### config.mk
export PLATFORM = ihp-sg13g2
export DESIGN_NAME = rp_spi_sim_seq
export DESIGN_NICKNAME = d
export VERILOG_FILES = /design/src/rtl/rp_spi_pkg.sv /design/src/rtl/rp_spi_seq_table.sv /design/src/rtl/rp_spi_sim_seq.sv
export SDC_FILE = /design/constraint.sdc
export NUM_CORES = 1
export LEC_CHECK = 0
export ABC_CLOCK_PERIOD_IN_PS = 2100
export BUFFER_PORTS_ARGS = -buffer_cell sg13g2_buf_2
export CAP_MARGIN = 20
export CORE_MARGIN = 20
export CORE_UTILIZATION = 40
export CTS_CLUSTER_SIZE = 5
export DETAILED_ROUTE_END_ITERATION = 12
export SYNTH_ARGS = -nofsm -noshare
export SYNTH_HDL_FRONTEND = slang
export SYNTH_HIERARCHICAL = 1
export SYNTH_SLANG_ARGS = --single-unit
### constraint.sdc
create_clock -name clk -period 2.1 [get_ports clk]
set_input_delay 0.315 -clock clk [delete_from_list [all_inputs] [get_ports clk]]
set_output_delay 0.315 -clock clk [all_outputs]
set_load 0.05 [all_outputs]
### src/rtl/rp_spi_pkg.sv
// Shared definitions for the SPI simulator config bus: register offsets,
// sequencer sizing defaults and sequencer state encoding.
package rp_spi_pkg;

  localparam int SEQ_DEPTH   = 8;
  localparam int SEQ_IDXW    = 3;
  localparam int SEQ_DWELL_W = 16;

  localparam logic [19:0] SIM_FLAG   = 20'h00034;
  localparam logic [19:0] SIM_BITS   = 20'h00038;
  localparam logic [19:0] MOSI0      = 20'h0003C;
  localparam logic [19:0] MOSI1      = 20'h00040;
  localparam logic [19:0] MOSI2      = 20'h00044;
  localparam logic [19:0] MOSI3      = 20'h00048;
  localparam logic [19:0] MOSI4      = 20'h0004C;
  localparam logic [19:0] SIM_PERIOD = 20'h0005C;
  localparam logic [19:0] SEQ_CTRL   = 20'h00060;
  localparam logic [19:0] SEQ_LEN    = 20'h00064;
  localparam logic [19:0] SEQ_WPTR   = 20'h00068;
  localparam logic [19:0] SEQ_EADDR  = 20'h0006C;
  localparam logic [19:0] SEQ_EDATA  = 20'h00070;
  localparam logic [19:0] SEQ_EDWELL = 20'h00074;

  typedef enum logic [2:0] {
    ST_IDLE  = 3'd0,
    ST_LOAD  = 3'd1,
    ST_ISSUE = 3'd2,
    ST_DWELL = 3'd3,
    ST_DONE  = 3'd4
  } seq_state_t;

endpackage

### src/rtl/rp_spi_seq_table.sv
// Scenario table: DEPTH entries, one write port, one registered read port.
// Contents are deliberately left unreset; only programmed entries are replayed.
module rp_spi_seq_table #(
  parameter int DEPTH = 8,
  parameter int IDXW  = 3,
  parameter int W     = 80
) (
  input  logic            clk,
  input  logic            wr_en,
  input  logic [IDXW-1:0] wr_idx,
  input  logic [W-1:0]    wr_data,
  input  logic            rd_en,
  input  logic [IDXW-1:0] rd_idx,
  output logic [W-1:0]    rd_data
);

  logic [W-1:0] mem_q [DEPTH];
  logic [W-1:0] rd_data_q;

  always_ff @(posedge clk) begin
    if (wr_en) mem_q[wr_idx] <= wr_data;
    if (rd_en) rd_data_q <= mem_q[rd_idx];
  end

  assign rd_data = rd_data_q;

endmodule

### src/rtl/rp_spi_sim_seq.sv
// Replays a CPU-programmed table of (addr, data, dwell) writes into the SPI
// simulator config port; CPU writes always pass through first.
module rp_spi_sim_seq
  import rp_spi_pkg::*;
#(
  parameter int DEPTH   = SEQ_DEPTH,
  parameter int IDXW    = SEQ_IDXW,
  parameter int DWELL_W = SEQ_DWELL_W
) (
  input  logic            clk,
  input  logic            rstn,
  input  logic [31:0]     sys_addr,
  input  logic [31:0]     sys_wdata,
  input  logic            sys_wen,
  input  logic            sim_cs,
  output logic [31:0]     sim_addr,
  output logic [31:0]     sim_wdata,
  output logic            sim_wen,
  output logic            seq_busy,
  output logic            seq_done,
  output logic [IDXW-1:0] seq_idx
);

  localparam int EW = 64 + DWELL_W;

  seq_state_t        state_q, state_d;
  logic [1:0]        ctrl_q, ctrl_d;
  logic [IDXW:0]     len_q, len_d;
  logic [IDXW-1:0]   wptr_q, wptr_d;
  logic [31:0]       eaddr_q, eaddr_d;
  logic [31:0]       edata_q, edata_d;
  logic [IDXW-1:0]   idx_q, idx_d;
  logic [DWELL_W-1:0] cnt_q, cnt_d;
  logic              cs_d_q, cs_d_d;
  logic [31:0]       sim_addr_q, sim_addr_d;
  logic [31:0]       sim_wdata_q, sim_wdata_d;
  logic              sim_wen_q, sim_wen_d;
  logic [IDXW-1:0]   seq_idx_q, seq_idx_d;

  logic              tbl_wr, tbl_rd;
  logic [EW-1:0]     tbl_rdata;
  logic [19:0]       reg_off;
  logic              msg_end, disable_now;
  logic [IDXW:0]     idx_nxt;
  logic [DWELL_W-1:0] cnt_dec;

  rp_spi_seq_table #(.DEPTH(DEPTH), .IDXW(IDXW), .W(EW)) u_table (
    .clk     (clk),
    .wr_en   (tbl_wr),
    .wr_idx  (wptr_q),
    .wr_data ({eaddr_q, edata_q, sys_wdata[DWELL_W-1:0]}),
    .rd_en   (tbl_rd),
    .rd_idx  (idx_q),
    .rd_data (tbl_rdata)
  );

  assign reg_off     = sys_addr[19:0];
  assign msg_end     = sim_cs & ~cs_d_q;
  // A ctrl write clearing enable takes effect immediately, not a cycle late.
  assign disable_now = ~ctrl_q[0] | (sys_wen & (reg_off == SEQ_CTRL) & ~sys_wdata[0]);
  assign idx_nxt     = {1'b0, idx_q} + {{IDXW{1'b0}}, 1'b1};
  assign cnt_dec     = (msg_end && cnt_q != '0) ? cnt_q - 1'b1 : cnt_q;

  always_comb begin
    state_d     = state_q;
    ctrl_d      = ctrl_q;
    len_d       = len_q;
    wptr_d      = wptr_q;
    eaddr_d     = eaddr_q;
    edata_d     = edata_q;
    idx_d       = idx_q;
    cnt_d       = cnt_q;
    cs_d_d      = sim_cs;
    sim_addr_d  = sim_addr_q;
    sim_wdata_d = sim_wdata_q;
    sim_wen_d   = 1'b0;
    seq_idx_d   = seq_idx_q;
    tbl_wr      = 1'b0;
    tbl_rd      = 1'b0;

    if (sys_wen) begin
      sim_addr_d  = sys_addr;
      sim_wdata_d = sys_wdata;
      sim_wen_d   = 1'b1;
      case (reg_off)
        SEQ_CTRL:   ctrl_d = sys_wdata[1:0];
        SEQ_LEN:    len_d = (sys_wdata > 32'(DEPTH)) ? (IDXW+1)'(DEPTH) : sys_wdata[IDXW:0];
        SEQ_WPTR:   wptr_d = sys_wdata[IDXW-1:0];
        SEQ_EADDR:  eaddr_d = sys_wdata;
        SEQ_EDATA:  edata_d = sys_wdata;
        SEQ_EDWELL: begin
          tbl_wr = 1'b1;
          wptr_d = (wptr_q == IDXW'(DEPTH-1)) ? '0 : wptr_q + 1'b1;
        end
        default: ;
      endcase
    end

    case (state_q)
      ST_IDLE: begin
        if (ctrl_q[0] && len_q != '0) begin
          idx_d   = '0;
          state_d = ST_LOAD;
        end
      end
      ST_LOAD: begin
        tbl_rd  = 1'b1;
        state_d = ST_ISSUE;
      end
      ST_ISSUE: begin
        // Only free cycles are used; a blocked issue simply retries.
        if (!sys_wen && !disable_now) begin
          sim_addr_d  = tbl_rdata[EW-1 -: 32];
          sim_wdata_d = tbl_rdata[DWELL_W +: 32];
          sim_wen_d   = 1'b1;
          seq_idx_d   = idx_q;
          cnt_d       = tbl_rdata[DWELL_W-1:0];
          state_d     = ST_DWELL;
        end
      end
      ST_DWELL: begin
        cnt_d = cnt_dec;
        if (cnt_dec == '0) begin
          if (idx_nxt < len_q) begin
            idx_d   = idx_nxt[IDXW-1:0];
            state_d = ST_LOAD;
          end else if (ctrl_q[1]) begin
            idx_d   = '0;
            state_d = ST_LOAD;
          end else begin
            state_d = ST_DONE;
          end
        end
      end
      ST_DONE: ;
      default: state_d = ST_IDLE;
    endcase

    if (disable_now) state_d = ST_IDLE;
  end

  always_ff @(posedge clk) begin
    if (!rstn) begin
      state_q     <= ST_IDLE;
      ctrl_q      <= '0;
      len_q       <= '0;
      wptr_q      <= '0;
      eaddr_q     <= '0;
      edata_q     <= '0;
      idx_q       <= '0;
      cnt_q       <= '0;
      cs_d_q      <= 1'b1;
      sim_addr_q  <= '0;
      sim_wdata_q <= '0;
      sim_wen_q   <= 1'b0;
      seq_idx_q   <= '0;
    end else begin
      state_q     <= state_d;
      ctrl_q      <= ctrl_d;
      len_q       <= len_d;
      wptr_q      <= wptr_d;
      eaddr_q     <= eaddr_d;
      edata_q     <= edata_d;
      idx_q       <= idx_d;
      cnt_q       <= cnt_d;
      cs_d_q      <= cs_d_d;
      sim_addr_q  <= sim_addr_d;
      sim_wdata_q <= sim_wdata_d;
      sim_wen_q   <= sim_wen_d;
      seq_idx_q   <= seq_idx_d;
    end
  end

  assign sim_addr  = sim_addr_q;
  assign sim_wdata = sim_wdata_q;
  assign sim_wen   = sim_wen_q;
  assign seq_idx   = seq_idx_q;
  assign seq_done  = (state_q == ST_DONE);
  assign seq_busy  = (state_q == ST_LOAD) || (state_q == ST_ISSUE) || (state_q == ST_DWELL);

endmodule
# == After elaboration in Yosys (flattened, before gate mapping) ==
# Memories as Yosys holds them, arrays and structs flattened. A register that Yosys moved wholly into a read port is not among the register bits.
# Index checks and enable logic that the tools add are counted.
# classes
addsub,3
bitwise,9
n_reduce_logical,24
n_eq_ne,15
order_cmp,2
muxes,31
# ops
op,n
32-bit 2-to-1 mux,6
"20-bit by 7-bit == test with 1-bit output, second input constant",6
"32-bit by 4-bit greater-than comparator with 1-bit output, second input constant",1
16-bit 2-to-1 mux,2
16-bit one-hot mux with 2 select lines,1
3-bit 2-to-1 mux,10
16-bit logical NOT,1
16-bit nonzero test,1
"16-bit by 1-bit subtractor with 16-bit output, second input constant",1
3-bit one-hot mux with 5 select lines,1
2-bit AND reduction,7
3-bit one-hot mux with 2 select lines,2
1-bit 2-to-1 mux,8
4-bit AND reduction,2
"3-bit by 2-bit == test with 1-bit output, second input constant",2
"3-bit == test, second input constant",2
"2-bit != test, second input constant",3
2-bit nonzero test,3
1-bit inverter,5
"3-bit by 1-bit adder with 4-bit output, second input constant",1
4-bit less-than comparator,1
4-bit 2-to-1 mux,1
4-bit nonzero test,1
"3-bit by 1-bit adder with 3-bit output, second input constant",1
9 further kinds,15
# totals
input_bits,68
memories,1
reg_bits,164
wordCells,98
output_inout_bits,70
ramBits,640
# mem_list
memory,depth,word_bits,read_ports,rd_ports_with_merged_regs,write_ports,line,text
u_table.mem_q,8,80,1,1,1,rp_spi_seq_table.sv:17,logic [W-1:0] mem_q [DEPTH];

# == Depth between registers and ports, before layout ==
# Gate-level depths: netlist (run 1).
# depth
word_depth,8
depth_mapped,11
mapped_depth_nobuf,7

# == By module ==
# The synthesis (run 1) kept the hierarchy.
# modules_own_cells
module,area_each_um2,seq_area_each_um2,cells_each,n_inst
rp_spi_seq_table,62682.1,35271.9,2071,1
rp_spi_sim_seq,14568.9,8034.2,874,1

# == Worst setup path after synthesis (run 1) ==
# OpenSTA, ideal clock, no wires.
# synth_path
path_kind,input to register
from,input port sys_addr[2]
to,memory u_table.mem_q[2][16]
path_stages,11
arrival_time_ps,1616
setup_time_ps,122
required_ps,1978
path_slack_ps,362
path_buffers,4
path_cell_list,buf_1 > nor2b_1 > and2_1 > nand4_1 > buf_1 > nor2_1 > nand2b_2 > nor2_1 > buf_8 > buf_16 > mux2_1
# synth_via
elab_chain_cells,5
# synth_lines
item,line,text
from (decl),rp_spi_sim_seq.sv:12,"input logic [31:0] sys_addr,"
20-bit by 7-bit == test with 1-bit output,rp_spi_sim_seq.sv:85,case (reg_off)
1-bit 2-to-1 mux,rp_spi_sim_seq.sv:85,
1-bit 2-to-1 mux,rp_spi_sim_seq.sv:81,if (sys_wen) begin
named net tbl_wr,rp_spi_sim_seq.sv:40,"logic tbl_wr, tbl_rd;"
1-bit 2-to-1 mux,rp_spi_seq_table.sv:21,if (wr_en) mem_q[wr_idx] <= wr_data;
1-bit 2-to-1 mux (implied by the code),rp_spi_seq_table.sv:21,
to (decl),rp_spi_seq_table.sv:17,
# The timed path passes the listed nets, and every way through them passes these cells.

==> flow_summary_export.csv, run 1 <==
group,metric,value,unit
outcome,status,"finished, violations left",
outcome,violations,"fanout limit",
layout,drive_gt1_share,13.19,%
cts,cts_buffer_depth,4,
placement,io_buffer_count,137,
yosys,ys_seq_elements,884,
floorplanning,rows,115,
critical_path,cp_slowest_cell,"dfrbpq_1",
critical_path,critPathLaunchType,"register",
power_and_ir_drop,peakVddDrop,12.09,mV
layout,layout_common_cells,"mux2_1 (1,042), dfrbpq_1 (884), tiehi (884)",
sta,slew_headroom,81.19,%
global_routing,grt_max_degree,17,
cts,cts_buffers,226,
global_routing,grt_pass1_vias,27440,
routing,vias_per_cell,5.729,
placement,dp_hpwl,106200,um
critical_path,worst-path-max-fanout,8,
sta,hold_violations,0,
cts,cts-resized-gates,0,
run,drv_cap,0,
cts,clock_latency,0.42,ns
floorplanning,n_tap_cell,0,
critical_path,r2r_cells,7,
cts,htree_levels,5,
critical_path,crit_arrival,2.19,ns
sta,setup_viol,0,
power_and_ir_drop,power_density,488.4,nW/um2
layout,final_cells,4373,
floorplanning,chipWidth,479.5,um
cts,clk_pin_slew,0.02,ns
yosys,synthTopCellsByArea,"dfrbpq_1 (56%), mux2_1 (24%), buf_16 (4.8%)",
routing,dr_total_vias,25050,
global_routing,grt-ovfl-total,0,
critical_path,slowest_delay,0.48,ns
sta,timing.final.crit_share,90.16,%
floorplanning,die_h,479.5,um
critical_path,criticalPathCategory,"reg -> reg",
yosys,yosys_warnings,4,
critical_path,worst-path-buf-inv,4,
sta,fmax,528.1,MHz
yosys,synth_top_area_share,56.06,%
placement,dp_cells,4131,
critical_path,cp.depth,7,
critical_path,critPathRequiredTime,2.39,ns
sta,worst_slew_pin_slew,0.4717,ns
critical_path,path_cells,"buf_8 > buf_2 > buf_1 > buf_2 > mux2_1 > mux4_1 > mux2_1",
yosys,synth_ff_type,"dfrbpq_1",
yosys,synth_top_area_cell,"dfrbpq_1",
critical_path,cp_top_family,"buffers and inverters",
worst_hold_path,worstHoldPathType,"in -> reg",
sta,timing.hold.ws,0.09504,ns
yosys,synthDistinctLibCells,38,
sta,fanout_violations,1,
layout,finalNetCount,4427,
yosys,synth_area,77250,um2
routing,drc,0,
sta,drv_slew,0,
floorplanning,start_util,40.46,%
routing,wl_per_cell,32.86,um
power_and_ir_drop,p_leak,6744,nW
cts,ctsHoldBuffers,0,
global_routing,gr-usage-all-layers,7.989,%
layout,mostFrequentLayoutCell,"mux2_1",
layout,final_area,95470,um2
routing,ant_nets,0,
layout,final.fill_count,10010,
layout,antenna_cells,0,
floorplanning,core_area,190900,um2
critical_path,end_kind,"register",
cts,post-cts-setup-buffers,0,
sta,rsz0062_at_grt,"false",
sta,finClkSkew,0.008442,ns
global_routing,grt_pass1_wl,211900,um
floorplanning,io_pins,138,
cts,cts_tree,"built",
routing,drt_iter0_markers,990,
global_routing,antenna_found_initial,1,
sta,min_period,1.893,ns
yosys,syn_area_per_cell,26.23,um2
yosys,syn_inst,2945,
sta,tns,0,ns
layout,syn2layout_area_growth,23.58,%
cts,cts_sinks,884,
worst_hold_path,hold_depth,2,
routing,first_pass_iters,5,
cts,cts_root_buf,"buf_16",
placement,gp_congestion,0.5094,
placement,dpl_cell_area,84530,um2
routing,finalWirelength,143700,um
yosys,ys_seq_area_share,56.06,%
floorplanning,dieArea,229900,um2
[logic make-up after synthesis]
logic type | synth area share (%)
AO/OA/AOI/OAI | 3.271
XOR/XNOR | 0.01879
other | 0.01879
buffers and inverters | 8.000
multiplexers | 28.42
flip-flops | 56.06
AND/OR/NAND/NOR | 4.214
[final timing paths]
| check | startpoint | to | slack [ns] |
|---|---|---|---|
| setup / recovery | idx_q[2]$_SDFFE_PN0P_ | u_table/rd_data[14]$_DFFE_PP_ | 0.21 |
| hold / removal | sim_cs | cs_d_q$_SDFF_PN1_ | 0.1 |
| setup reg to reg | idx_q[2]$_SDFFE_PN0P_ | u_table/rd_data[14]$_DFFE_PP_ | 0.21 |
| hold reg to reg | eaddr_q[31]$_SDFFE_PN0P_ | eaddr_q[31]$_SDFFE_PN0P_ | 0.29 |
[through the flow]
step	worst slack (ns)	power (W)	util, %
2_1_floorplan	0.3618	0.02347	-
3_3_place_gp	-0.1970	0.02372	44.27
3_5_place_dp	-0.1732	0.02373	44.27
4_1_cts	0.1631	0.04675	50.00
5_1_grt	0.07655	0.04756	50.00
6_report	0.2066	0.04662	50.00
[worst register-to-register path, stage by stage, from the launching register on]
cell and delay (ns):
dfrbpq_1 0.48, buf_8 0.22, buf_2 0.12, buf_1 0.20
buf_2 0.21, mux2_1 0.19, mux4_1 0.23, mux2_1 0.12
[power by group]
group / switching (W) / total [W] / internal (W)
clock network: 0.00641 / 0.0230 / 0.0166
logic: 0.000526 / 0.000651 / 0.000125
registers: 0.0000224 / 0.0229 / 0.0229
[area by class of cell]
| type | instances | area [um2] | area share (%) |
|---|---|---|---|
| clock buffer | 241 | 10930 | 11.45 |
| clock inverter | 1 | 5.443 | 0.005702 |
| inverter | 12 | 65.32 | 0.06842 |
| multi-input combinational | 1758 | 27750 | 29.07 |
| sequential | 884 | 43310 | 45.36 |
| tie | 884 | 6416 | 6.720 |
| timing repair buffer | 593 | 6989 | 7.321 |
[registers in the layout (all words and copies together) (netlist names), 4 cells and up]
| signal | cells |
|---|---|
| len_q | 4 |
| edata_q | 32 |
| u_table/mem_q | 640 |
| eaddr_q | 32 |
| sim_wdata | 32 |
| sim_addr | 32 |
| u_table/rd_data | 80 |
| cnt_q | 16 |
[synthesized netlist by cell type (14+ instances only)]
cell	instances
nand3_1	14
buf_4	16
nor3_1	17
nor2_1	44
dfrbpq_1	884
buf_16	81
buf_1	127
o21ai_1	20
a21oi_1	151
nand2_1	156
mux4_1	80
mux2_1	1042
buf_2	17
buf_8	48
nand2b_1	78
a22oi_1	67
[routing by layer]
metal   vias to the layer above  GRT usage [%]  wire, um
Metal5                        -              0        15
Metal2                    11390          18.28     73090
Metal3                      287          14.02     68670
Metal1                    13370              -         -
Metal4                        4       0.005420      1941
(Power assumes the default switching activity.)
==> run 2: changes to the inputs <==
ABC_AREA = 1   (was unset)
CTS_BUF_LIST = sg13g2_buf_2   (was unset)
==> run 2 against run 1 <==
Compared with the run above:
- the run still ends with fanout limit unresolved
- synthesized cell count grew 75%
- clock skew up 0.036 ns
- non-clock buffer count rose by 226
- sequential share of layout area is 1.5 points higher
- critical endpoint is now eaddr_q[16]$_SDFFE_PN0P_
- sequential power barely moved
- clock power is 68% lower
- setup slack worse by 0.15 ns
- critical path depth up 3
- cell count grew 59%
- via count rose by 47%
==> flow_summary_export.csv, run 2 <==
group,metric,value,unit
sta,setup_viol,0,
placement,gp_congestion,0.5286,
yosys,synthMostInstantiatedCell,"nand2_1",
sta,hold_violations,0,
critical_path,cp-startpoint,"sys_addr[7]",
routing,drc,0,
critical_path,slowest_delay,0.39,ns
layout,largest_register,"u_table/mem_q",
critical_path,r2r_cells,13,
routing,finalWirelength,170300,um
layout,layout_common_cells,"nand2_1 (1,392), dfrbpq_1 (884), tiehi (884)",
yosys,synth_top_area_share,53.54,%
layout,mostFrequentLayoutCell,"nand2_1",
outcome,status,"finished, violations left",
yosys,synth_top_area_cell,"dfrbpq_1",
critical_path,worst-path-buf-inv,5,
yosys,synthDistinctLibCells,35,
cts,clk_pin_slew,0.07,ns
yosys,synth_area,80890,um2
placement,io_buffer_count,137,
critical_path,r2r_start,"idx_q[2]$_SDFFE_PN0P_",
layout,multiInputGateArea,27670,um2
layout,syn2layout_area_growth,14.32,%
yosys,syn_inst,5168,
layout,largest_reg_flops,640,
layout,final_cells,6947,
floorplanning,start_util,40.37,%
layout,final_area,92480,um2
sta,min_period,2.039,ns
power_and_ir_drop,clockPowerShare,23.8,%
yosys,yosys_warnings,4,
routing,drt_iter0_markers,1636,
power_and_ir_drop,p_switching,0.005106,W
global_routing,grt_max_degree,17,
layout,drive_gt1_share,9.244,%
placement,dpl_cell_area,87550,um2
sta,drv_slew,0,
floorplanning,n_tap_cell,0,
routing,vias_per_cell,5.298,
power_and_ir_drop,p_leak,7058,nW
yosys,synth_commonest_cells,"nand2_1 (1,392), dfrbpq_1 (884), o21ai_1 (681)",
power_and_ir_drop,power.internal,0.02555,W
run,drv_cap,0,
critical_path,path_cells,"dlygate4sd3_1 > dlygate4sd3_1 > buf_2 > nand2b_1 > nor4_2 > and3_1 > buf_8 > o21ai_1 > a21oi_1 > dlygate4sd3_1",
critical_path,crit_arrival,2.72,ns
critical_path,cp-endpoint,"eaddr_q[16]$_SDFFE_PN0P_",
critical_path,end_kind,"register",
layout,finalNetCount,6853,
global_routing,antenna_found_initial,1,
cts,cts_sinks,884,
critical_path,cp.depth,10,
floorplanning,chipWidth,489.7,um
sta,fmax,490.3,MHz
floorplanning,die_h,489.7,um
routing,metal2Wirelength,85750,um
sta,fanout_violations,1,
routing,ant_nets,0,
cts,cts_buffer_depth,4,
power_and_ir_drop,comb_power_share,2.5,%
yosys,synth_ff_type,"dfrbpq_1",
critical_path,cp_common_cell,"dlygate4sd3_1",
placement,dp_cells,6424,
critical_path,rrSetupSlack,0.23,ns
routing,first_pass_iters,5,
critical_path,cp_top_family,"buffers and inverters",
floorplanning,dieArea,239800,um2
cts,cts_tree,"built",
cts,htree_levels,5,
floorplanning,core_area,200400,um2
layout,final.fill_count,12170,
global_routing,gr-usage-all-layers,8.956,%
power_and_ir_drop,switching_share,16.65,%
sta,rsz0062_at_grt,"false",
yosys,ys_seq_area_share,53.54,%
critical_path,critPathLaunchType,"input port",
critical_path,criticalPathCategory,"in -> reg",
yosys,syn_area_per_cell,15.65,um2
sta,finClkSkew,0.04491,ns
worst_hold_path,worstHoldPathType,"in -> reg",
placement,dp_hpwl,128100,um
floorplanning,rows,118,
sta,slew_headroom,74.70,%
sta,timing.final.crit_share,97.11,%
cts,clock_latency,0.81,ns
sta,worst_slew_pin_slew,0.6344,ns
power_and_ir_drop,seq_power_share,73.6,%
routing,wl_per_cell,24.51,um
global_routing,grt_pass1_vias,37190,
floorplanning,io_pins,138,
power_and_ir_drop,power_density,331.6,nW/um2
yosys,synthTopCellsByArea,"dfrbpq_1 (54%), nand2_1 (12%), o21ai_1 (7.6%)",
cts,cts_root_buf,"buf_2",
routing,dr_total_vias,36810,
power_and_ir_drop,peakVddDrop,12.03,mV
critical_path,worst-path-max-fanout,8,
critical_path,critPathRequiredTime,2.78,ns
layout,seq_area,43310,um2
global_routing,grt_pass1_wl,257500,um
routing,dr_wl_metal3,80440,um
cts,cts_buffers,263,
routing,wl_metal4,3992,um
outcome,violations,"fanout limit",
critical_path,reg2reg_to,"idx_q[2]$_SDFFE_PN0P_",
yosys,ys_seq_elements,884,
global_routing,grt-ovfl-total,0,
critical_path,cp_slowest_cell,"dlygate4sd3_1",
## run 2: cell count changes in the layout (fill, tap and decap cells not counted), sizes merged, moves of 162 or more
cell / change
o21ai: +661
inv: +756
buf: +162
nand2: +1248
nand3: +407
mux2: -1042
## run 2: final cells by class
| cell class | instances | share of cell area, % |
|---|---|---|
| Antenna cell | 2 | 0.01177 |
| Clock buffer | 273 | 2.678 |
| Clock inverter | 152 | 0.9241 |
| Inverter | 617 | 3.651 |
| Multi-Input combinational cell | 3316 | 29.92 |
| Sequential cell | 884 | 46.83 |
| Tie cell | 884 | 6.938 |
| Timing Repair Buffer | 819 | 9.045 |
## run 2: worst min path at each step
stage	to	slack [ns]	cells past startpoint	start
3_3_place_gp	u_table/mem_q[0][71]$_DFFE_PP_	0.28	2	u_table/mem_q[0][71]$_DFFE_PP_
2_1_floorplan	u_table/mem_q[0][0]$_DFFE_PP_	0.26	2	u_table/mem_q[0][0]$_DFFE_PP_
4_1_cts	cs_d_q$_SDFF_PN1_	0.02	4	sim_cs
3_5_place_dp	u_table/mem_q[0][44]$_DFFE_PP_	0.28	2	u_table/mem_q[0][44]$_DFFE_PP_
6_report	sim_addr[13]$_SDFF_PN0_	0.14	4	sys_addr[13]
5_1_grt	sim_addr[13]$_SDFF_PN0_	-0.01	4	sys_addr[13]
## run 2: layer usage
layer	track usage, %	up-vias	part of all wire (%)
Metal3	15.59	633	47
Metal2	20.57	16500	50
Metal1	-	19660	-
Metal4	0.08060	13	2.3
Metal5	0	-	0.068
## run 2: worst reg2reg max path, delay by kind of cell, from the launching register on
kind	cells	stage delay [ns]
simple gates	10	0.89
flops	1	0.43
buf+inv	1	0.20
compound gates	1	0.16
xor+xnor	1	0.07
## run 2: stage by stage
step	utilization (%)	TNS (ns)	setup slack, ns	total power (W)	hold WS (ns)
floorplan	-	0	0.5290	0.02335	0.2648
global placement	43.69	-3.923	-0.09459	0.02361	0.2751
detailed placement	43.69	-1.997	-0.1073	0.02361	0.2777
CTS	45.96	0	0.03113	0.03058	0.02437
global route	46.14	0	0.01916	0.03151	-0.01172
finish	46.15	0	0.06059	0.03066	0.1410
## run 2: what timing repair did
action | in CTS | in global routing
hold buffers | 75 | 21
hold endpoints to repair | 234 | 23
gates resized for setup | 0 | 3
setup endpoints to repair | 0 | 19
setup buffers | 0 | 0
## run 2: cell families after synthesis
group,count (synthesis),synth area share (%)
flip-flops,884,53.54
AO/OA/AOI/OAI,1047,11.97
buffers and inverters,966,12.26
AND/OR/NAND/NOR,2265,22.15
XOR/XNOR,4,0.07178
other,2,0.01794
## run 2: power groups by stage
stage	clock network, W	registers, W	logic, W
floorplan	0	0.0231	0.000286
global placement	0	0.0230	0.000645
detailed placement	0	0.0230	0.000645
CTS	0.00728	0.0226	0.000727
global route	0.00811	0.0225	0.000864
finish	0.00730	0.0226	0.000777
==> run 3: changes to the inputs <==
CORE_UTILIZATION = 63   (was 40)
PLACE_DENSITY = 0.84   (was unset)
SETUP_SLACK_MARGIN = 0.1   (was unset)
==> run 3 against run 2 <==
Compared with the run above:
- the run still ends with fanout limit unresolved
- non-clock buffer count shrank 31
- die area decreased by 34%
- clock power is 3.3% lower
- total power fell by 0.82%
==> flow_summary_export.csv, run 3 (same netlist as run 2, synthesis figures left out) <==
group,metric,value,unit
critical_path,crit_arrival,2.64,ns
power_and_ir_drop,clockPowerShare,23.2,%
floorplanning,chipWidth,398.3,um
routing,wl_per_cell,24.61,um
power_and_ir_drop,p_switching,0.004982,W
power_and_ir_drop,p_leak,2665,nW
power_and_ir_drop,peakVddDrop,21.08,mV
sta,min_period,1.977,ns
layout,drive_gt1_share,8.791,%
cts,cts_root_buf,"buf_2",
routing,vias_per_cell,5.592,
cts,cts_buffer_depth,4,
layout,final.fill_count,5870,
layout,utilization,71.83,%
layout,seq_area,43310,um2
sta,fmax,505.8,MHz
layout,largest_reg_flops,640,
sta,tns,0,ns
routing,finalWirelength,169400,um
global_routing,antenna_found_initial,0,
layout,mostFrequentLayoutCell,"nand2_1",
routing,first_pass_iters,5,
floorplanning,rows,94,
worst_hold_path,hold_depth,4,
cts,cts_buffers,254,
critical_path,reg2reg_to,"u_table/rd_data[16]$_DFFE_PP_",
floorplanning,dieArea,158700,um2
layout,largest_register,"u_table/mem_q",
placement,gp_congestion,0.5367,
floorplanning,core_area,127200,um2
outcome,status,"finished, violations left",
cts,htree_levels,5,
floorplanning,start_util,63.58,%
power_and_ir_drop,seq_power_share,74.2,%
global_routing,gr-usage-all-layers,13.52,%
critical_path,criticalPathCategory,"in -> reg",
layout,final_area,91400,um2
sta,setup_viol,0,
routing,drc,0,
routing,ant_nets,0,
global_routing,grt-ovfl-total,0,
critical_path,r2r_start,"idx_q[0]$_SDFFE_PN0P_",
power_and_ir_drop,switching_share,16.38,%
worst_hold_path,hold_start,"sys_addr[20]",
cts,clock_latency,0.78,ns
sta,hold_violations,0,
global_routing,grt_pass1_wl,258200,um
global_routing,grt_pass1_vias,37160,
sta,slew_headroom,82.97,%
critical_path,critPathLaunchType,"input port",
power_and_ir_drop,power.internal,0.02543,W
sta,finClkSkew,0.05497,ns
power_and_ir_drop,power_density,332.7,nW/um2
floorplanning,die_h,398.3,um
placement,dpl_cell_area,87020,um2
cts,cts_tree,"built",
critical_path,end_kind,"register",
worst_hold_path,min_to,"sim_addr[20]$_SDFF_PN0_",
worst_hold_path,worstHoldPathType,"in -> reg",
sta,rsz0062_at_grt,"true",
sta,fanout_violations,1,
placement,preCtsSetupSlack,0.02457,ns
sta,timing.hold.ws,0.1565,ns
routing,drt_iter0_markers,2828,
layout,layout_common_cells,"nand2_1 (1,391), tiehi (884), dfrbpq_1 (883)",
critical_path,critPathRequiredTime,2.76,ns
power_and_ir_drop,comb_power_share,2.5,%
layout,finalNetCount,6813,
global_routing,grt_max_degree,17,
critical_path,worst-path-max-fanout,7,
placement,dp_hpwl,124600,um
cts,cts_sinks,884,
layout,multiInputGateArea,27670,um2
outcome,violations,"fanout limit",
floorplanning,io_pins,138,
critical_path,rrSetupSlack,0.26,ns
sta,drv_slew,0,
placement,io_buffer_count,137,
sta,timing.final.crit_share,94.15,%
floorplanning,n_tap_cell,0,
sta,worst_slack,0.1229,ns
run,drv_cap,0,
layout,syn2layout_area_growth,12.99,%
routing,dr_total_vias,38490,
sta,worst_slew_pin_slew,0.4271,ns
cts,clk_pin_slew,0.08,ns
critical_path,r2r_cells,9,
[run 3: cell count changes in the layout (fill, tap and decap cells not counted), sizes merged]
| cell | change |
|---|---|
| dlygate4sd3 | -22 |
| buf | -15 |
| inv | -26 |
| antennanp | -1 |
[run 3: layer usage]
metal | global-route usage, % | vias to the layer above | wire length, um
Metal5 | 0 | - | 167
Metal4 | 0.7467 | 28 | 11750
Metal3 | 21.16 | 1633 | 73280
Metal2 | 33.44 | 17270 | 84230
Metal1 | - | 19560 | -
[run 3: power by group through the flow]
stage               Sequential, W  Clock, W  Combinational, W
finish                     0.0226   0.00706          0.000770
CTS                        0.0226   0.00692          0.000711
detailed placement         0.0230         0          0.000630
floorplan                  0.0231         0          0.000286
global placement           0.0230         0          0.000624
global route               0.0225   0.00774          0.000841
[run 3: timing repair]
item	4_1_cts	5_1_grt
pin swaps	0	1
resized for setup	1	4
hold buffers	72	2
setup endpoints to repair	1	43
setup buffers	0	1
hold endpoints to repair	265	2
[run 3: stage by stage]
step | std cells | power, W
4_1_cts | 6879 | 0.03022
3_3_place_gp | 6413 | 0.02359
5_1_grt | 6882 | 0.03111
3_5_place_dp | 6414 | 0.02360
6_report | 6883 | 0.03041
2_1_floorplan | 6050 | 0.02335
[run 3: critical path: stages]
cell           delay, ns
dlygate4sd3_1       0.37
buf_2               0.09
nor2_1              0.08
nand2_1             0.09
nor4_1              0.16
nand2_1             0.18
inv_1               0.08
buf_1               0.13
and3_1              0.26
buf_2               0.21
buf_8               0.12
o21ai_1             0.08
a21oi_1             0.08
dlygate4sd3_1       0.38
[run 3: worst max path at each step]
stage / from / end / slack (ns) / depth (start not counted)
final: sys_addr[10] / eaddr_q[24]$_SDFFE_PN0P_ / 0.12 / 14
after global placement: sys_addr[14] / u_table/mem_q[4][57]$_DFFE_PP_ / 0.11 / 13
after global routing: state_q[0]$_SDFFE_PP0P_ / seq_busy / 0.07 / 3
after detailed placement: sys_addr[12] / u_table/mem_q[4][66]$_DFFE_PP_ / 0.02 / 13
after floorplan: sys_addr[12] / u_table/mem_q[6][48]$_DFFE_PP_ / 0.53 / 13
after CTS: state_q[0]$_SDFFE_PP0P_ / seq_busy / 0.13 / 3
[run 3: final cells by class]
type | instances | share of cell area, %
antenna | 1 | 0.005956
timing repair buffer | 788 | 8.197
multi-input combinational | 3316 | 30.28
sequential | 884 | 47.38
inverter | 617 | 3.696
clock buffer | 267 | 2.650
tie | 884 | 7.020
clock inverter | 126 | 0.7683
